The PDK used here is IHP SG13G2 with a modified .lib file: the timing, capacitance and power values were changed, while the .lef, .gds and wire RC files are unchanged. All results below are for the modified .lib, and differ from what the original PDK gives.

===== config.mk =====
export PLATFORM = ihp-sg13g2
export DESIGN_NAME = phy_tx_lane_sched
export DESIGN_NICKNAME = d
export VERILOG_FILES = /design/src/rtl/phy_tx_pkg.sv /design/src/rtl/rr_arbiter4.sv /design/src/rtl/phy_tx_lane_sched.sv
export SDC_FILE = /design/constraint.sdc
export NUM_CORES = 1
export LEC_CHECK = 0
export BUFFER_PORTS_ARGS = -buffer_cell sg13g2_buf_2
export CORE_MARGIN = 20
export CORE_UTILIZATION = 55
export DETAILED_ROUTE_END_ITERATION = 12
export LIB_FILES = /design/modified/sg13g2_stdcell_typ_1p20V_25C.lib
export PLACE_DENSITY = 0.8
export SETUP_SLACK_MARGIN = 0.4
export SLEW_MARGIN = 20
export SYNTH_ARGS = -nofsm -noshare
export SYNTH_HDL_FRONTEND = slang
export SYNTH_SLANG_ARGS = --single-unit

===== constraint.sdc =====
create_clock -name clk -period 2.8 [get_ports clk]
set_input_delay 0.56 -clock clk [delete_from_list [all_inputs] [get_ports clk]]
set_output_delay 0.56 -clock clk [all_outputs]
set_load 0.005 [all_outputs]

===== src/rtl/phy_tx_pkg.sv =====
// Shared definitions for the PHY transmit lane scheduler.
//   state_t    : link controller state encoding
//   COMMA_DEF  : K28.5 comma used for training and idle fill
//   NUM_LANES  : number of lane requesters sharing the byte stream
//   sat_inc4   : 4-bit saturating increment for the retrain counter
package phy_tx_pkg;

    typedef enum logic [1:0] {
        TRAIN     = 2'd0,
        WAIT_LOCK = 2'd1,
        ACTIVE    = 2'd2
    } state_t;

    localparam logic [7:0] COMMA_DEF = 8'hBC;
    localparam int         NUM_LANES = 4;

    function automatic logic [3:0] sat_inc4(input logic [3:0] v);
        return (v == 4'hF) ? v : v + 4'd1;
    endfunction

endpackage


===== src/rtl/rr_arbiter4.sv =====
// Four-way round-robin arbiter.
//   clk, reset : byte clock, asynchronous active-low reset
//   req        : per-lane requests (already gated by the caller)
//   grant      : one-hot combinational grant, zero when no request
//   grant_idx  : index of the granted lane (meaningful when grant != 0)
// A grant is always accepted (grant only goes to a requesting lane), so the
// last-served pointer advances on any grant. Reset value 3 gives lane 0
// first priority.
module rr_arbiter4
    import phy_tx_pkg::*;
(
    input  logic                 clk,
    input  logic                 reset,
    input  logic [NUM_LANES-1:0] req,
    output logic [NUM_LANES-1:0] grant,
    output logic [1:0]           grant_idx
);

    logic [1:0] last_q;
    logic [1:0] last_d;
    logic [1:0] cand;

    // Scan from lowest priority (last) up to highest (last+1); the final
    // matching candidate overwrites earlier ones, so last+1 wins.
    always_comb begin
        grant     = '0;
        grant_idx = last_q;
        cand      = last_q;
        for (int i = NUM_LANES; i >= 1; i--) begin
            cand = last_q + 2'(i);
            if (req[cand]) begin
                grant       = '0;
                grant[cand] = 1'b1;
                grant_idx   = cand;
            end
        end
    end

    always_comb begin
        last_d = (|grant) ? grant_idx : last_q;
    end

    always_ff @(posedge clk or negedge reset) begin
        if (!reset) begin
            last_q <= 2'd3;
        end else begin
            last_q <= last_d;
        end
    end

endmodule


===== src/rtl/phy_tx_lane_sched.sv =====
// PHY transmit link controller and lane byte scheduler.
//   clk            : byte clock
//   reset          : asynchronous active-low reset
//   in0..in3       : lane data bytes
//   valid0..valid3 : lane byte available
//   ready0..ready3 : lane byte accepted this cycle (combinational)
//   rx_lock        : receiver lock, synchronous to clk
//   out_data       : registered byte to the serializer
//   out_valid      : out_data carries a lane byte
//   out_k          : out_data is a comma
//   link_up        : registered, high while ACTIVE
//   retrain_cnt    : saturating count of retrains
// Trains with commas, waits for rx_lock, then round-robins four lanes onto
// the byte stream, filling idle cycles with commas. In ACTIVE a single low
// rx_lock cycle is tolerated; a second consecutive low cycle retrains.
module phy_tx_lane_sched
    import phy_tx_pkg::*;
#(
    parameter int         TRAIN_LEN    = 16,
    parameter int         LOCK_TIMEOUT = 255,
    parameter logic [7:0] COMMA        = COMMA_DEF
) (
    input  logic       clk,
    input  logic       reset,
    input  logic [7:0] in0,
    input  logic [7:0] in1,
    input  logic [7:0] in2,
    input  logic [7:0] in3,
    input  logic       valid0,
    input  logic       valid1,
    input  logic       valid2,
    input  logic       valid3,
    output logic       ready0,
    output logic       ready1,
    output logic       ready2,
    output logic       ready3,
    input  logic       rx_lock,
    output logic [7:0] out_data,
    output logic       out_valid,
    output logic       out_k,
    output logic       link_up,
    output logic [3:0] retrain_cnt
);

    localparam int CNT_MAX = (TRAIN_LEN > LOCK_TIMEOUT) ? TRAIN_LEN : LOCK_TIMEOUT;
    localparam int CNT_W   = $clog2(CNT_MAX + 1);

    state_t             state_q, state_d;
    logic [CNT_W-1:0]   cnt_q, cnt_d;
    logic               low_q, low_d;
    logic [3:0]         retrain_q, retrain_d;
    logic               link_up_q, link_up_d;
    logic [7:0]         out_data_q, out_data_d;
    logic               out_valid_q, out_valid_d;
    logic               out_k_q, out_k_d;

    logic [7:0]           lane_data [NUM_LANES];
    logic [NUM_LANES-1:0] lane_valid;
    logic [NUM_LANES-1:0] req;
    logic [NUM_LANES-1:0] grant;
    logic [1:0]           grant_idx;
    logic                 lock_drop;
    logic                 arb_en;
    logic                 xfer;

    assign lane_data[0] = in0;
    assign lane_data[1] = in1;
    assign lane_data[2] = in2;
    assign lane_data[3] = in3;
    assign lane_valid   = {valid3, valid2, valid1, valid0};

    // Second consecutive low rx_lock sample in ACTIVE: leave this cycle and
    // grant nothing in it.
    assign lock_drop = (state_q == ACTIVE) && !rx_lock && low_q;
    assign arb_en    = (state_q == ACTIVE) && !lock_drop;
    assign req       = lane_valid & {NUM_LANES{arb_en}};

    rr_arbiter4 u_arb (
        .clk       (clk),
        .reset     (reset),
        .req       (req),
        .grant     (grant),
        .grant_idx (grant_idx)
    );

    assign ready0 = grant[0];
    assign ready1 = grant[1];
    assign ready2 = grant[2];
    assign ready3 = grant[3];
    assign xfer   = |grant;

    always_comb begin
        state_d   = state_q;
        cnt_d     = cnt_q;
        retrain_d = retrain_q;
        case (state_q)
            TRAIN: begin
                if (cnt_q == CNT_W'(TRAIN_LEN - 1)) begin
                    state_d = WAIT_LOCK;
                    cnt_d   = '0;
                end else begin
                    cnt_d = cnt_q + CNT_W'(1);
                end
            end
            WAIT_LOCK: begin
                // Lock takes precedence over a coincident timeout.
                if (rx_lock) begin
                    state_d = ACTIVE;
                    cnt_d   = '0;
                end else if (cnt_q == CNT_W'(LOCK_TIMEOUT - 1)) begin
                    state_d   = TRAIN;
                    cnt_d     = '0;
                    retrain_d = sat_inc4(retrain_q);
                end else begin
                    cnt_d = cnt_q + CNT_W'(1);
                end
            end
            ACTIVE: begin
                cnt_d = '0;
                if (lock_drop) begin
                    state_d   = TRAIN;
                    retrain_d = sat_inc4(retrain_q);
                end
            end
            default: begin
                state_d = TRAIN;
                cnt_d   = '0;
            end
        endcase

        low_d     = (state_q == ACTIVE) && !rx_lock;
        link_up_d = (state_d == ACTIVE);

        if (xfer) begin
            out_data_d  = lane_data[grant_idx];
            out_valid_d = 1'b1;
            out_k_d     = 1'b0;
        end else begin
            out_data_d  = COMMA;
            out_valid_d = 1'b0;
            out_k_d     = 1'b1;
        end
    end

    always_ff @(posedge clk or negedge reset) begin
        if (!reset) begin
            state_q     <= TRAIN;
            cnt_q       <= '0;
            low_q       <= 1'b0;
            retrain_q   <= 4'd0;
            link_up_q   <= 1'b0;
            out_data_q  <= COMMA;
            out_valid_q <= 1'b0;
            out_k_q     <= 1'b1;
        end else begin
            state_q     <= state_d;
            cnt_q       <= cnt_d;
            low_q       <= low_d;
            retrain_q   <= retrain_d;
            link_up_q   <= link_up_d;
            out_data_q  <= out_data_d;
            out_valid_q <= out_valid_d;
            out_k_q     <= out_k_d;
        end
    end

    assign out_data    = out_data_q;
    assign out_valid   = out_valid_q;
    assign out_k       = out_k_q;
    assign link_up     = link_up_q;
    assign retrain_cnt = retrain_q;

endmodule


===== ihp-sg13g2_excerpts/config.mk =====
# Some lines of ihp-sg13g2/config.mk
# The design's config.mk overrides what is set with ?=.
export DONT_USE_CELLS += \
sg13g2_lgcp_1 \
sg13g2_sighold \
sg13g2_slgcp_1 \
sg13g2_dfrbp_2
export CORE_MARGIN ?= 17.5
export PLACE_DENSITY ?= 0.65
export MIN_ROUTING_LAYER    ?= Metal2
export MAX_ROUTING_LAYER    ?= Metal5

===== ihp-sg13g2_excerpts/tech.lef =====
# Some lines of ihp-sg13g2/lef/sg13g2_tech.lef
LAYER Metal2
  TYPE ROUTING ;
  DIRECTION VERTICAL ;
  PITCH 0.48 ;
  WIDTH 0.20 ;
END Metal2
LAYER Metal3
  TYPE ROUTING ;
  DIRECTION HORIZONTAL ;
  PITCH 0.42 ;
  WIDTH 0.20 ;
END Metal3
LAYER Metal4
  TYPE ROUTING ;
  DIRECTION VERTICAL ;
  PITCH 0.48 ;
  WIDTH 0.20 ;
END Metal4
LAYER Metal5
  TYPE ROUTING ;
  DIRECTION HORIZONTAL ;
  PITCH 0.42 ;
  WIDTH 0.20 ;
END Metal5
# Some lines of ihp-sg13g2/lef/sg13g2_stdcell.lef
SITE CoreSite
  CLASS CORE ;
  SIZE 0.48 BY 3.78 ;
END CoreSite

===== ihp-sg13g2_excerpts/setRC.tcl =====
# Some lines of ihp-sg13g2/setRC.tcl
# kohm/um and pF/um, for estimates until the routed wires are extracted.
set_layer_rc -layer Metal2 -resistance 2.53519E-03 -capacitance 1.69121E-04
set_layer_rc -layer Metal3 -resistance 1.54329E-03 -capacitance 1.82832E-04
set_layer_rc -layer Metal4 -resistance 6.31424E-04 -capacitance 1.66454E-04
set_layer_rc -layer Metal5 -resistance 6.84051E-04 -capacitance 8.57431E-05
set_wire_rc -signal -resistance 2.07259E-03 -capacitance 1.73072E-04
set_wire_rc -clock -resistance 2.48603E-03 -capacitance 1.44812E-04

===== ihp-sg13g2_excerpts/modified/cells.lib =====
/* modified .lib (not the original values) */
/* An excerpt, not the whole library; the values are the modified ones that the flow read. It holds,
   for a selection of cell families, the type with the most instances after synthesis (run 1). Some
   cells of the worst setup path after layout (run 1) are included. Some of that path's arcs have
   their delay table, with only the index points near the path's slews and loads. Of an arc's
   conditions, only those that set its delay on the path are kept. The other tables are samples, cut
   to their first index points. Other cells, attributes and tables are omitted. */
/* /design/modified/sg13g2_stdcell_typ_1p20V_25C.lib (modified) */
library (sg13g2_stdcell_typ_1p20V_25C) {
  delay_model : table_lookup;
  capacitive_load_unit (1,pf);
  leakage_power_unit : "1pW";
  time_unit : "1ns";
  voltage_unit : "1V";
  nom_voltage : 1.2;
  power_lut_template (POWER_7x7ds1) {
    variable_1 : input_transition_time;
    variable_2 : total_output_net_capacitance;
  }
  lu_table_template (TIMING_DELAY_7x7ds1) {
    variable_1 : input_net_transition;
    variable_2 : total_output_net_capacitance;
  }
  power_lut_template (passive_POWER_7x1ds1) {
    variable_1 : input_transition_time;
  }
  cell (sg13g2_a221oi_1) {
    area : 14.5152;
    pin (Y) {
      direction : "output";
      function : "!((A1*A2)+(B1*B2)+C1)";
      max_capacitance : 0.3;
      timing () {
        related_pin : "C1";
        timing_sense : negative_unate;
        timing_type : combinational;
        when : "(!A1 * !A2 * B1 * !B2)";
        cell_rise (TIMING_DELAY_7x7ds1) {
          index_1 ("0.0966, 0.174, 0.3294");
          index_2 ("0.001, 0.0234");
          values ( \
            "0.159728, 0.465722", \
            "0.195633, 0.523122", \
            "0.245584, 0.633207" \
          );
        }
      }
    }
    pin (A1) {
      direction : "input";
      capacitance : 0.00228424;
    }
    pin (A2) {
      direction : "input";
      capacitance : 0.0023119;
    }
    pin (B1) {
      direction : "input";
      capacitance : 0.00225189;
    }
    pin (B2) {
      direction : "input";
      capacitance : 0.00232585;
    }
    pin (C1) {
      direction : "input";
      capacitance : 0.00219904;
    }
  }
  cell (sg13g2_a22oi_1) {
    area : 10.8486;
    cell_leakage_power : 62.4893;
    pin (Y) {
      direction : "output";
      function : "!((A1*A2)+(B1*B2))";
      max_capacitance : 0.3;
    }
    pin (A1) {
      direction : "input";
      capacitance : 0.00238978;
    }
    pin (A2) {
      direction : "input";
      capacitance : 0.00238368;
    }
    pin (B1) {
      direction : "input";
      capacitance : 0.00233916;
    }
    pin (B2) {
      direction : "input";
      capacitance : 0.00232185;
    }
  }
  cell (sg13g2_and2_1) {
    area : 9.072;
    pin (X) {
      direction : "output";
      function : "(A*B)";
      max_capacitance : 0.3;
      timing () {
        related_pin : "B";
        timing_sense : positive_unate;
        timing_type : combinational;
        cell_rise (TIMING_DELAY_7x7ds1) {
          index_1 ("0.0966, 0.174, 0.3294");
          index_2 ("0.001, 0.0234");
          values ( \
            "0.100764, 0.1697", \
            "0.121631, 0.191753", \
            "0.151731, 0.224352" \
          );
        }
      }
    }
    pin (A) {
      direction : "input";
      capacitance : 0.00216118;
    }
    pin (B) {
      direction : "input";
      capacitance : 0.0021557;
    }
  }
  cell (sg13g2_and4_1) {
    area : 14.5152;
    cell_leakage_power : 60.7636;
    pin (X) {
      direction : "output";
      function : "(A*B*C*D)";
      max_capacitance : 0.3;
    }
    pin (A) {
      direction : "input";
      capacitance : 0.0020143;
    }
    pin (B) {
      direction : "input";
      capacitance : 0.00212142;
    }
    pin (C) {
      direction : "input";
      capacitance : 0.00211751;
    }
    pin (D) {
      direction : "input";
      capacitance : 0.00212428;
    }
  }
  cell (sg13g2_buf_1) {
    area : 7.2576;
    cell_leakage_power : 49.6426;
    pin (X) {
      direction : "output";
      function : "A";
      max_capacitance : 0.3;
    }
    pin (A) {
      direction : "input";
      capacitance : 0.00217285;
    }
  }
  cell (sg13g2_buf_2) {
    area : 9.072;
    pin (X) {
      direction : "output";
      function : "A";
      max_capacitance : 0.6;
      timing () {
        related_pin : "A";
        timing_sense : positive_unate;
        timing_type : combinational;
        cell_rise (TIMING_DELAY_7x7ds1) {
          index_1 ("0.0186, 0.0966, 0.174");
          index_2 ("0.001, 0.0468");
          values ( \
            "0.0527042, 0.11863", \
            "0.0878979, 0.15484", \
            "0.110669, 0.179003" \
          );
        }
      }
    }
    pin (A) {
      direction : "input";
      capacitance : 0.00251449;
    }
  }
  cell (sg13g2_dfrbpq_1) {
    area : 48.9888;
    cell_leakage_power : 239.943;
    pin (Q) {
      direction : "output";
      function : "IQ";
      max_capacitance : 0.3;
      timing () {
        related_pin : "CLK";
        timing_sense : non_unate;
        timing_type : rising_edge;
        cell_rise (TIMING_DELAY_7x7ds1) {
          index_1 ("0.0186, 0.0966");
          index_2 ("0.001, 0.0234");
          values ( \
            "0.243847, 0.345627", \
            "0.302457, 0.405135" \
          );
        }
      }
    }
    pin (CLK) {
      direction : "input";
      capacitance : 0.00274198;
      internal_power () {
        rise_power (passive_POWER_7x1ds1) {
          index_1 ("0.0186, 0.0966");
          values ( \
            "0.0058548, 0.00565007" \
          );
        }
      }
    }
    pin (D) {
      direction : "input";
      capacitance : 0.00140542;
    }
    pin (RESET_B) {
      direction : "input";
      capacitance : 0.00503579;
    }
    ff (IQ,IQN) {
      clear : "RESET_B'";
      clocked_on : "CLK";
      next_state : "D";
    }
  }
  cell (sg13g2_inv_1) {
    area : 5.4432;
    cell_leakage_power : 23.9412;
    pin (Y) {
      direction : "output";
      function : "!(A)";
      max_capacitance : 0.3;
      timing () {
        related_pin : "A";
        timing_sense : negative_unate;
        timing_type : combinational;
        cell_rise (TIMING_DELAY_7x7ds1) {
          index_1 ("0.0186, 0.0966, 0.174");
          index_2 ("0.001, 0.0234");
          values ( \
            "0.0275567, 0.113762", \
            "0.0533768, 0.170688", \
            "0.0662755, 0.21578" \
          );
        }
      }
    }
    pin (A) {
      direction : "input";
      capacitance : 0.00237998;
    }
  }
  cell (sg13g2_mux2_1) {
    area : 18.144;
    cell_leakage_power : 120.706;
    pin (X) {
      direction : "output";
      function : "(!S*A0)+(S*A1)";
      max_capacitance : 0.3;
      timing () {
        related_pin : "A0";
        timing_sense : positive_unate;
        timing_type : combinational;
        cell_rise (TIMING_DELAY_7x7ds1) {
          index_1 ("0.0186, 0.0966");
          index_2 ("0.001, 0.0234");
          values ( \
            "0.0723191, 0.136964", \
            "0.104828, 0.169777" \
          );
        }
      }
      internal_power () {
        related_pin : "S";
        rise_power (POWER_7x7ds1) {
          index_1 ("0.0186, 0.0966, 0.174");
          index_2 ("0.001, 0.0234, 0.039");
          values ( \
            "0.00671681, 0.00699845, 0.0070188", \
            "0.00664922, 0.00691658, 0.0069598", \
            "0.00662613, 0.0068411, 0.00688668" \
          );
        }
      }
    }
    pin (A0) {
      direction : "input";
      capacitance : 0.00244688;
    }
    pin (A1) {
      direction : "input";
      capacitance : 0.00253846;
    }
    pin (S) {
      direction : "input";
      capacitance : 0.00444427;
    }
  }
  cell (sg13g2_nand2_1) {
    area : 7.2576;
    cell_leakage_power : 54.4346;
    pin (Y) {
      direction : "output";
      function : "!(A*B)";
      max_capacitance : 0.3;
      timing () {
        related_pin : "A";
        timing_sense : negative_unate;
        timing_type : combinational;
        cell_fall (TIMING_DELAY_7x7ds1) {
          index_1 ("0.0966, 0.174");
          index_2 ("0.0234, 0.039, 0.0648");
          values ( \
            "0.216935, 0.301532, 0.439615", \
            "0.263569, 0.353949, 0.494406" \
          );
        }
      }
      internal_power () {
        related_pin : "B";
        rise_power (POWER_7x7ds1) {
          index_1 ("0.0186, 0.0966, 0.174");
          index_2 ("0.001, 0.0234, 0.039");
          values ( \
            "0.00164961, 0.00177438, 0.00175351", \
            "0.0015206, 0.00165926, 0.00166365", \
            "0.00161898, 0.00160711, 0.00163849" \
          );
        }
      }
    }
    pin (A) {
      direction : "input";
      capacitance : 0.00230874;
    }
    pin (B) {
      direction : "input";
      capacitance : 0.0023825;
    }
  }
  cell (sg13g2_nor2_1) {
    area : 7.2576;
    cell_leakage_power : 58.0465;
    pin (Y) {
      direction : "output";
      function : "!(A+B)";
      max_capacitance : 0.3;
    }
    pin (A) {
      direction : "input";
      capacitance : 0.00316231;
    }
    pin (B) {
      direction : "input";
      capacitance : 0.00303582;
    }
  }
  cell (sg13g2_nor2b_2) {
    area : 12.7008;
    pin (Y) {
      direction : "output";
      function : "!(A+!B_N)";
      max_capacitance : 0.6;
      timing () {
        related_pin : "B_N";
        timing_sense : positive_unate;
        timing_type : combinational;
        cell_rise (TIMING_DELAY_7x7ds1) {
          index_1 ("0.0966, 0.174");
          index_2 ("0.001, 0.0468");
          values ( \
            "0.13174, 0.284904", \
            "0.160268, 0.314328" \
          );
        }
      }
    }
    pin (A) {
      direction : "input";
      capacitance : 0.00589852;
    }
    pin (B_N) {
      direction : "input";
      capacitance : 0.00278769;
    }
  }
  cell (sg13g2_o21ai_1) {
    area : 9.072;
    cell_leakage_power : 73.4512;
    pin (Y) {
      direction : "output";
      function : "!((A1+A2)*B1)";
      max_capacitance : 0.3;
      timing () {
        related_pin : "A1";
        timing_sense : negative_unate;
        timing_type : combinational;
        cell_rise (TIMING_DELAY_7x7ds1) {
          index_1 ("0.0186, 0.0966, 0.174");
          index_2 ("0.001, 0.0234");
          values ( \
            "0.0909044, 0.304133", \
            "0.129674, 0.348204", \
            "0.154882, 0.38592" \
          );
        }
      }
    }
    pin (A1) {
      direction : "input";
      capacitance : 0.00394471;
    }
    pin (A2) {
      direction : "input";
      capacitance : 0.0039085;
    }
    pin (B1) {
      direction : "input";
      capacitance : 0.00375527;
    }
  }
  cell (sg13g2_or2_1) {
    area : 9.072;
    cell_leakage_power : 68.937;
    pin (X) {
      direction : "output";
      function : "(A+B)";
      max_capacitance : 0.3;
      timing () {
        related_pin : "A";
        timing_sense : positive_unate;
        timing_type : combinational;
        cell_rise (TIMING_DELAY_7x7ds1) {
          index_1 ("0.0186, 0.0966, 0.174");
          index_2 ("0.001, 0.0234, 0.039");
          values ( \
            "0.0704584, 0.152926, 0.207217", \
            "0.116913, 0.200035, 0.254393", \
            "0.146871, 0.23108, 0.285386" \
          );
        }
      }
    }
    pin (A) {
      direction : "input";
      capacitance : 0.00185156;
    }
    pin (B) {
      direction : "input";
      capacitance : 0.00172284;
    }
  }
  cell (sg13g2_xnor2_1) {
    area : 14.5152;
    cell_leakage_power : 101.279;
    pin (Y) {
      direction : "output";
      function : "!(A^B)";
      max_capacitance : 0.3;
      timing () {
        related_pin : "A";
        timing_sense : non_unate;
        timing_type : combinational;
        cell_rise (TIMING_DELAY_7x7ds1) {
          index_1 ("0.0186, 0.0966");
          index_2 ("0.001, 0.0234");
          values ( \
            "0.0565719, 0.193872", \
            "0.0852153, 0.227326" \
          );
        }
      }
    }
    pin (A) {
      direction : "input";
      capacitance : 0.00449743;
    }
    pin (B) {
      direction : "input";
      capacitance : 0.00407065;
    }
  }
}

The following results are with the modified .lib, not the original.
# Cells and area after synthesis (run 1), for the excerpt's cell types
synth_cell_usage:
  columns: ["lib_cell", "n", "area_um2"]
  rows:
  - ["nand2_1", 38, 275.8]
  - ["nor2_1", 36, 261.3]
  - ["dfrbpq_1", 27, 1322.7]
  - ["inv_1", 25, 136.1]
  - ["a22oi_1", 19, 206.1]
  - ["mux2_1", 16, 290.3]
  - ["o21ai_1", 12, 108.9]
  - ["buf_1", 9, 65.3]
  - ["and4_1", 8, 116.1]
  - ["xnor2_1", 5, 72.6]
  - ["and2_1", 4, 36.3]
  - ["or2_1", 4, 36.3]
  - ["buf_2", 3, 27.2]
  - ["a221oi_1", 2, 29.0]
  - ["nor2b_2", 1, 12.7]
  - ["other types (17)", 79, 934.4]
  - ["all cells", 288, 3931.1]

# Worst setup path after layout (run 1), arc by arc
# Loads are pin plus wire capacitance. Wire resistance can move a delay away from a plain table lookup.
layout_launch:
  path_kind: "register to output"
  launch_clock_arrival_ns: 0.1721
layout_path_arcs:
  columns: ["lib_cell", "pins", "edge_in_out", "input_wire_delay_ns", "input_slew_ns", "load_cap_pF", "arc_delay_ns", "out_arrival_ns"]
  rows:
  - ["dfrbpq_1", "CLK -> Q", "rise -> rise", 0.0000, 0.0407, 0.0227, 0.3590, 0.5310]
  - ["nor2b_2", "B_N -> Y", "rise -> rise", 0.0003, 0.1539, 0.0304, 0.2512, 0.7826]
  - ["nand2_1", "A -> Y", "rise -> fall", 0.0005, 0.1704, 0.0255, 0.2732, 1.0562]
  - ["a221oi_1", "C1 -> Y", "fall -> rise", 0.0004, 0.2223, 0.0031, 0.2440, 1.3006]
  - ["and2_1", "B -> X", "rise -> rise", 0.0000, 0.2028, 0.0037, 0.1358, 1.4364]
  - ["buf_2", "A -> X", "rise -> rise", 0.0000, 0.0328, 0.0071, 0.0679, 1.5044]
layout_path_end:
  arrival_ns: 1.5045
  t_required_ns: 2.2400
  slack_ns: 0.7355

The following results are with the modified .lib, not the original.
==> flow_summary.json, run 1 <==
{
  "clock_skew_ns": 0.00822,
  "fmax_mhz": 484,
  "setup_tns_ns": 0,
  "ys_warn_count": 1,
  "power_density_nw_per_um2": 275,
  "period_minus_slack_ns": 2.06,
  "status": "finished clean",
  "end_kind": "output port",
  "cts_resized": 0,
  "fillers": 356,
  "clock-sinks": 27,
  "placed_area_um2": 4430,
  "ir_drop_mv": 1.66,
  "syn-num-nets": 327,
  "gp_congestion": 0.533,
  "crit_type": "flip-flop to output port",
  "syn_area_um2": 3930,
  "cts_setup_buffers": 0,
  "cts_tree": "done",
  "hp-class": "flip-flop to flip-flop",
  "regArea_um2": 1320,
  "cp_max_fo": 8,
  "hold_buffers": 0,
  "die_y_um": 125,
  "cts_buffers": 5,
  "drc_errors": 0,
  "drv_fanout": 0,
  "yosysUniqueCellTypes": 32,
  "ys_ff_latch": 27,
  "ant_nets": 0,
  "worstPathArrival_ns": 1.50,
  "hpwlAfterDp_mm": 6.68,
  "clkLatencyLatePin_ns": 0.18,
  "portBuffers": 57,
  "max_slew_margin_pct": 87.3,
  "die_area_um2": 15500,
  "vias": 2178,
  "path_clk_slew_ns": 0.05,
  "cts.path.max_buffers": 2,
  "tapcell.inserted": 0,
  "fp.dieW_um": 125,
  "start_util_pct": 59.0,
  "core_um2": 6670,
  "hold_violations": 0,
  "fin_util_pct": 67.7,
  "drt-total-wl_mm": 8.07,
  "synth_flop_cell": "dfrbpq_1",
  "seq_area_frac_synth_pct": 33.6,
  "antenna_cells": 0,
  "dr.pass1.iters": 4,
  "grt_overflow": 0,
  "cts-root-buf": "buf_4",
  "avgSynthCellArea_um2": 13.7,
  "num_rows": 21,
  "synth_cells": 288,
  "crit_path_start_kind": "flip-flop",
  "grt_pass1_wl_mm": 13.5,
  "grt_pass1_vias": 2236,
  "ioPinCount": 58,
  "final_area_um2": 4510,
  "setup_viol": 0,
  "htree_levels": 2,
  "routedWlPerCell_um": 22.4,
  "grt_max_degree": 9,
  "drt_iter0_drc": 97,
  "drive_above_1_share_pct": 19.9,
  "areaGrowthSynthToFinish_pct": 14.8,
  "period_share_pct": 73.7,
  "drv_slew": 0,
  "worstPathRequired_ns": 2.24,
  "finalNetCount": 401,
  "antenna_found_initial": 0,
  "rsz0062_at_grt": "no",
  "maxCapViolCount": 0,
  "viasPerCell": 6.03,
  "worstMarginPinSlew_ns": 0.320,
  "grt_usage_pct": 7.34,
  "leakagePower_nw": 79.0,
  "multi_input_area_um2": 2230
}
## cell usage after synthesis, drive strengths merged, types with 2 or more instances
master | number | share of area (%)
and4 | 8 | 3.0
a21o | 10 | 3.2
nand4 | 13 | 3.6
nand3 | 13 | 3.0
nor3 | 13 | 3.6
mux2 | 16 | 7.4
xnor2 | 5 | 1.8
and2 | 4 | 0.92
o21ai | 12 | 2.8
a22oi | 19 | 5.2
a21oi | 2 | 0.46
and3 | 3 | 0.97
or2 | 4 | 0.92
nand2 | 40 | 7.6
nand3b | 2 | 0.65
dfrbpq | 27 | 34
nor4 | 2 | 0.55
inv | 26 | 3.6
xor2 | 5 | 1.8
nand2b | 4 | 1.2
nor2 | 36 | 6.6
buf | 20 | 6.0
a221oi | 2 | 0.74
## power by group
group	internal (mW)	total [mW]	switching [mW]
combinational	0.282	0.709	0.427
sequential	0.362	0.409	0.0473
clock	0.0452	0.123	0.0773
## layout by cell type (no fill, tap or decap), drive strengths merged
cell,netlist,routed
o21ai,12,12
and2,4,4
a22oi,19,19
or2,4,4
nand3b,2,2
nor3,13,13
nand2,40,40
xor2,5,5
nand3,13,13
nor2,36,36
a221oi,2,2
buf,20,93
nand2b,4,4
dfrbpq,27,27
and3,3,3
nor4,2,2
nand4,13,13
mux2,16,16
a21oi,2,2
inv,26,26
and4,8,8
xnor2,5,5
nor2b,1,1
or3,1,1
a21o,10,10
## final timing paths
check	from	end	slack (ns)	depth (start not counted)
worst max-delay path	link_up	ready2	0.74	5
worst min-delay path	retrain_cnt[2]	retrain_cnt[2]	0.48	1
worst max register to register	link_up	out_data[5]	0.87	7
worst min register to register	retrain_cnt[2]	retrain_cnt[2]	0.48	1
max in group asynchronous	reset	out_data[3]	1.71	3
min in group asynchronous	reset	cnt_q[3]	0.61	1
## registers in the layout, indices dropped and copies added, names as in the netlist
| name | cells |
|---|---|
| cnt_q | 8 |
| u_arb.last_q | 2 |
| state_q | 1 |
| link_up | 1 |
| out_data | 8 |
| retrain_cnt | 4 |
| out_valid | 1 |
| low_q | 1 |
| out_k | 1 |
## critical path, stage by stage, from the launching register on
cell and delay (ns):
dfrbpq_1 0.36, nor2b_2 0.25, nand2_1 0.27, a221oi_1 0.24, and2_1 0.14, buf_2 0.07
## metal layers
| metal | wire length [um] | global-route usage (%) | vias up |
|---|---|---|---|
| Metal2 | 4520 | 19.7 | 991 |
| Metal4 | 103 | 0 | 0 |
| Metal3 | 3450 | 10.8 | 32 |
| Metal5 | 0 | 0 | - |
| Metal1 | - | - | 1155 |
## logic make-up (layout without fill, tap and decap cells)
family	count (synthesis)	count (layout)	synth area share (%)
AO/OA/AOI/OAI	45	45	12.4
flip-flops	27	27	33.6
multiplexers	16	16	7.38
AND/OR/NAND/NOR	144	144	33.2
XOR/XNOR	10	10	3.69
buffers and inverters	46	119	9.65
## area by class of cell
cell class,count,share of cell area (%)
clock buffers,6,1.81
multi-input cells,215,49.4
inverters,26,3.18
repair buffers,87,16.3
flip-flops and latches,27,29.3
## through the flow
stage | hold WS (ns) | instances | setup WS [ns] | power, mW
after floorplan | 0.410 | 288 | 1.04 | 0.927
after global placement | 0.434 | 355 | 0.759 | 1.10
after detailed placement | 0.459 | 355 | 0.671 | 1.12
after CTS | 0.485 | 361 | 0.736 | 1.25
after global routing | 0.508 | 361 | 0.565 | 1.36
final | 0.477 | 361 | 0.736 | 1.24
No activity file was read; power rests on OpenSTA's default activity.
==> run 2: changes to the inputs <==
Settings changed: CORE_UTILIZATION 55 to 50, PLACE_DENSITY 0.8 to 0.77.
Clock period 2.8 ns to 1.8 ns, I/O delays scaled along.
The following results are with the modified .lib, not the original.
==> run 2 against run 1 <==
Net effect: routed wire length increased by 11%; setup slack worse by 0.53 ns; clock-buffer cell count stayed put; combinational power is 89% higher; critical endpoint is now out_data[3]; largest power group unchanged; highest routed layer unchanged.
==> flow_summary.json, run 2 (synthesized netlist as in run 1, its figures left out) <==
{
  "layout_common_cells": "73 x buf_2, 54 x buf_1, 37 x nand2_1",
  "slowest_delay_ns": 0.31,
  "hpwlAfterDp_mm": 6.69,
  "drv_fanout": 0,
  "worstPathArrival_ns": 1.60,
  "crit_family": "simple AND/OR/NAND/NOR gates",
  "crit_chain": "nor2b_2, nand4_1, buf_2, buf_1, buf_4, mux2_1, a22oi_1, nor3_2",
  "drv_slew": 0,
  "grt_overflow": 0,
  "hold-path-cell-count": 2,
  "r2r_slack_ns": 0.20,
  "cp_slowest_cell": "dfrbpq_2",
  "post-place-cells": 366,
  "wl_metal2_mm": 4.91,
  "r2r-end": "out_data[3]",
  "clock-sinks": 27,
  "drt_iter0_drc": 127,
  "core_um2": 7340,
  "leakagePower_nw": 86.7,
  "fillers": 359,
  "status": "finished clean",
  "hp-class": "input port to flip-flop",
  "antenna_found_initial": 0,
  "viasPerCell": 5.81,
  "power_density_nw_per_um2": 423,
  "r2r_cells": 8,
  "setup_viol": 0,
  "cp_max_fo": 7,
  "drive_above_1_share_pct": 26.8,
  "path_clk_slew_ns": 0.04,
  "finalNetCount": 450,
  "dr.pass1.iters": 4,
  "final_common_cell": "buf_2",
  "cp.buffers_inverters": 3,
  "grt_pass1_vias": 2295,
  "worstHoldStart": "rx_lock",
  "worstPathRequired_ns": 1.80,
  "grt_max_degree": 9,
  "htree_levels": 2,
  "die_area_um2": 16600,
  "grt_usage_pct": 7.57,
  "antenna_cells": 0,
  "end_kind": "flip-flop",
  "cts_tree": "done",
  "vias": 2383,
  "gp_congestion": 0.543,
  "period_share_pct": 88.8,
  "wl_metal4_um": 333,
  "regArea_um2": 1330,
  "drt-total-wl_mm": 8.97,
  "ioPinCount": 58,
  "fmax_mhz": 625,
  "metal3_length_mm": 3.73,
  "p_total_mw": 2.17,
  "hold_violations": 0,
  "setup_tns_ns": 0,
  "rsz0062_at_grt": "yes",
  "routedWlPerCell_um": 21.9,
  "ir_drop_mv": 8.87,
  "whs_ns": 0.368,
  "worstHoldEndpoint": "low_q",
  "clock_skew_ns": 0.00419,
  "die_y_um": 129,
  "fp.dieW_um": 129,
  "grt_pass1_wl_mm": 14.3,
  "worstMarginPinSlew_ns": 0.247,
  "period_minus_slack_ns": 1.60,
  "drc_errors": 0,
  "num_rows": 22,
  "maxCapViolCount": 0,
  "multi_input_area_um2": 2280,
  "portBuffers": 57,
  "regToRegStartpoint": "link_up",
  "ant_nets": 0,
  "start_util_pct": 53.5,
  "cts.path.max_buffers": 2,
  "final_cells": 410,
  "clkLatencyLatePin_ns": 0.18,
  "cts_buffers": 5,
  "areaGrowthSynthToFinish_pct": 30.5,
  "crit_type": "flip-flop to flip-flop",
  "tapcell.inserted": 0,
  "crit_path_start_kind": "flip-flop",
  "cts-root-buf": "buf_4",
  "max_slew_margin_pct": 90.2
}
## run 2: cell types whose count changed in the layout (fill, tap and decap cells not counted), moves of 3 or more
cell,delta
nor3_1,-4
dfrbpq_2,+4
dfrbpq_1,-4
buf_1,+24
nor3_2,+4
buf_4,+3
buf_8,+5
buf_2,+15
## run 2: worst max-delay path by stage
stage | startpoint | end | slack (ns) | cells after the start
2_1_floorplan | link_up | out_data[6] | 0.40 | 7
3_3_place_gp | valid3 | out_data[6] | 0.13 | 8
3_5_place_dp | rx_lock | out_data[3] | 0.10 | 8
4_1_cts | u_arb.last_q[1] | ready2 | 0.21 | 5
5_1_grt | link_up | out_data[0] | 0.07 | 6
6_report | link_up | out_data[3] | 0.20 | 8
## run 2: per-layer routing
metal / vias up / track usage, % / part of all wire (%)
Metal1: 1257 / - / -
Metal3: 77 / 11.2 / 42
Metal2: 1049 / 20.2 / 55
Metal4: 0 / 0 / 3.7
Metal5: - / 0 / 0
## run 2: worst reg2reg max path, delay by kind of cell, from the launching register on
family	cells	stage delay, ns
AO/OA/AOI/OAI	1	0.20
buffers and inverters	3	0.31
flip-flops	1	0.31
multiplexers	1	0.12
AND/OR/NAND/NOR	3	0.48
## run 2: per-stage QoR
step | setup WS, ns | instance area (um^2) | util, %
2_1_floorplan | 0.403 | 3960 | -
3_3_place_gp | 0.132 | 4520 | 61.5
3_5_place_dp | 0.105 | 4520 | 61.5
4_1_cts | 0.211 | 4870 | 66.3
5_1_grt | 0.0703 | 5130 | 69.9
6_report | 0.201 | 5130 | 69.9
## run 2: what timing repair did
action | 4_1_cts | 5_1_grt
setup endpoints to repair | 26 | 28
setup buffers | 21 | 17
hold buffers | 0 | 0
pin swaps | 16 | 28
endpoints found under the hold margin | 0 | 0
gates resized for setup | 30 | 20
## run 2: area by class of cell
cell class	count	area share, %
clock buffer	6	1.59
sequential	27	25.9
timing repair buffer	136	25.3
multi-input combinational	215	44.4
inverter	26	2.86
## run 2: power breakdown
group	internal (mW)	switching [mW]
combinational	0.587	0.755
sequential	0.566	0.0762
clock	0.0702	0.118
==> run 3: changes to the inputs <==
Settings changed: GPL_TIMING_DRIVEN set to 0, SETUP_SLACK_MARGIN 0.4 to 0.1.
The following results are with the modified .lib, not the original.
==> run 3 against run 2 <==
Net effect: routed wire length increased by 16%; register-to-register slack got worse by 0.20 ns; sequential share of layout area decreased by 0.76 points; global-route usage increased by 0.61 points; critical endpoint is now out_data[0].
==> flow_summary.json, run 3 (synthesized netlist as in run 1, its figures left out) <==
{
  "timing.final.ws_setup_ns": 0.00243,
  "critPathLaunch": "link_up",
  "post-place-ws_ns": -0.179,
  "gp_congestion": 0.530,
  "hpwlAfterDp_mm": 7.59,
  "die_area_um2": 16600,
  "power_density_nw_per_um2": 470,
  "r2r_slack_ns": 0.002,
  "ir_drop_mv": 2.84,
  "drv_fanout": 0,
  "portBuffers": 57,
  "grt_overflow": 0,
  "worstPathArrival_ns": 1.78,
  "tapcell.inserted": 0,
  "crit_type": "flip-flop to flip-flop",
  "final_common_cell": "buf_2",
  "clkPwrFrac_pct": 7.9,
  "core_um2": 7340,
  "num_rows": 22,
  "hold_violations": 0,
  "layout_common_cells": "69 x buf_2, 37 x nand2_1, 36 x nor2_1",
  "worstSetupEndpoint": "out_data[0]",
  "antenna_found_initial": 0,
  "period_minus_slack_ns": 1.80,
  "post-place-cells": 369,
  "cts-root-buf": "buf_4",
  "grt_max_degree": 9,
  "worstMarginPinSlew_ns": 0.318,
  "areaGrowthSynthToFinish_pct": 34.5,
  "switching_power_mw": 1.09,
  "wl_metal4_um": 634,
  "regToRegStartpoint": "link_up",
  "routedWlPerCell_um": 26.0,
  "power.share.combinational_pct": 66.5,
  "hp-class": "input port to flip-flop",
  "ant_nets": 0,
  "final_area_um2": 5290,
  "grt_pass1_wl_mm": 15.4,
  "wl_metal2_mm": 5.44,
  "clock_skew_ns": 0.00443,
  "cts_buffers": 5,
  "fp.dieW_um": 129,
  "max_slew_margin_pct": 87.3,
  "fin_util_pct": 72.0,
  "internal_power_mw": 1.40,
  "p_seq_share_pct": 25.6,
  "setup_tns_ns": 0,
  "drt-total-wl_mm": 10.4,
  "slowest_delay_ns": 0.31,
  "htree_levels": 2,
  "grt_usage_pct": 8.17,
  "rsz0062_at_grt": "yes",
  "leakagePower_nw": 83.8,
  "path_clk_slew_ns": 0.05,
  "drv_slew": 0,
  "placed_area_um2": 4620,
  "fillers": 348,
  "viasPerCell": 6.09,
  "clkLatencyLatePin_ns": 0.18,
  "end_kind": "flip-flop",
  "antenna_cells": 0,
  "vias": 2444,
  "cts_tree": "done",
  "dr.pass1.iters": 4,
  "maxCapViolCount": 0,
  "ioPinCount": 58,
  "die_y_um": 129,
  "swShare_pct": 43.8,
  "cts.path.max_buffers": 2,
  "clock-sinks": 27,
  "drc_errors": 0,
  "drt_iter0_drc": 144,
  "status": "finished clean",
  "cp_slowest_cell": "dfrbpq_2",
  "fmax_mhz": 556,
  "metal3_length_mm": 4.30,
  "crit_path_start_kind": "flip-flop",
  "finalNetCount": 441,
  "final_cells": 401,
  "setup_viol": 0,
  "crit_chain": "nor2b_2, buf_2, nand4_1, buf_4, buf_8, buf_16, buf_2, a22oi_1, a22oi_1, nor3_2",
  "r2r_cells": 10,
  "hold_buffers": 0,
  "period_share_pct": 99.9,
  "worstPathRequired_ns": 1.78,
  "r2r-end": "out_data[0]",
  "grt_pass1_vias": 2359,
  "drive_above_1_share_pct": 28.9,
  "cp_max_fo": 7,
  "start_util_pct": 53.5
}
==> run 3: cell types whose count changed in the layout (fill, tap and decap cells not counted), moves of 4 or more <==
| cell | previous run | this run |
|---|---|---|
| buf_1 | 54 | 35 |
| buf_4 | 8 | 16 |
| buf_16 | 2 | 6 |
| buf_2 | 73 | 69 |
==> run 3: worst max-delay path, delay by kind of cell (launching register included) <==
kind | cells | cell delay [ns]
AO/OA/AOI/OAI | 2 | 0.37
buffers and inverters | 5 | 0.47
flip-flops | 1 | 0.31
AND/OR/NAND/NOR | 3 | 0.44
==> run 3: area by class of cell <==
type                    instances  area [um^2]  area share (%)
multi-input cells             215         2260            42.8
flip-flops and latches         27         1330            25.2
inverters                      26          147            2.78
repair buffers                107         1110            21.0
plain buffers                  20          359            6.79
clock buffers                   6         81.6            1.54
==> run 3: per-layer routing <==
layer	vias to the layer above	share of wire (%)	track usage, %
Metal5	-	0.27	0
Metal3	102	41	12.5
Metal4	4	6.1	0.0866
Metal2	1100	52	21.1
Metal1	1238	-	-
==> run 3: power groups by stage <==
stage                     combinational [mW]  sequential, mW  clock, mW
final                                   1.65           0.636      0.196
after global routing                    1.81           0.647      0.217
after CTS                               1.41           0.632      0.197
after detailed placement                1.25           0.643          0
after global placement                  1.16           0.636          0
after floorplan                        0.819           0.623          0
==> run 3: how the worst min path moves through the flow <==
stage	start	endpoint	slack, ns	cells after the start
after floorplan	retrain_cnt[2]	retrain_cnt[2]	0.41	1
after global placement	retrain_cnt[2]	retrain_cnt[2]	0.42	1
after detailed placement	retrain_cnt[2]	retrain_cnt[2]	0.45	1
after CTS	rx_lock	low_q	0.37	2
after global routing	rx_lock	low_q	0.37	2
final	rx_lock	low_q	0.37	2
==> run 3: what timing repair did <==
item | in CTS | in global routing
setup buffers | 10 | 16
pin swaps | 11 | 29
resized for setup | 30 | 32
endpoints found under the setup margin | 12 | 13
==> run 3: through the flow <==
| stage | power, mW | hold slack [ns] |
|---|---|---|
| 6_report | 2.48 | 0.366 |
| 5_1_grt | 2.68 | 0.371 |
| 4_1_cts | 2.24 | 0.367 |
| 3_5_place_dp | 1.90 | 0.450 |
| 3_3_place_gp | 1.80 | 0.422 |
| 2_1_floorplan | 1.44 | 0.410 |
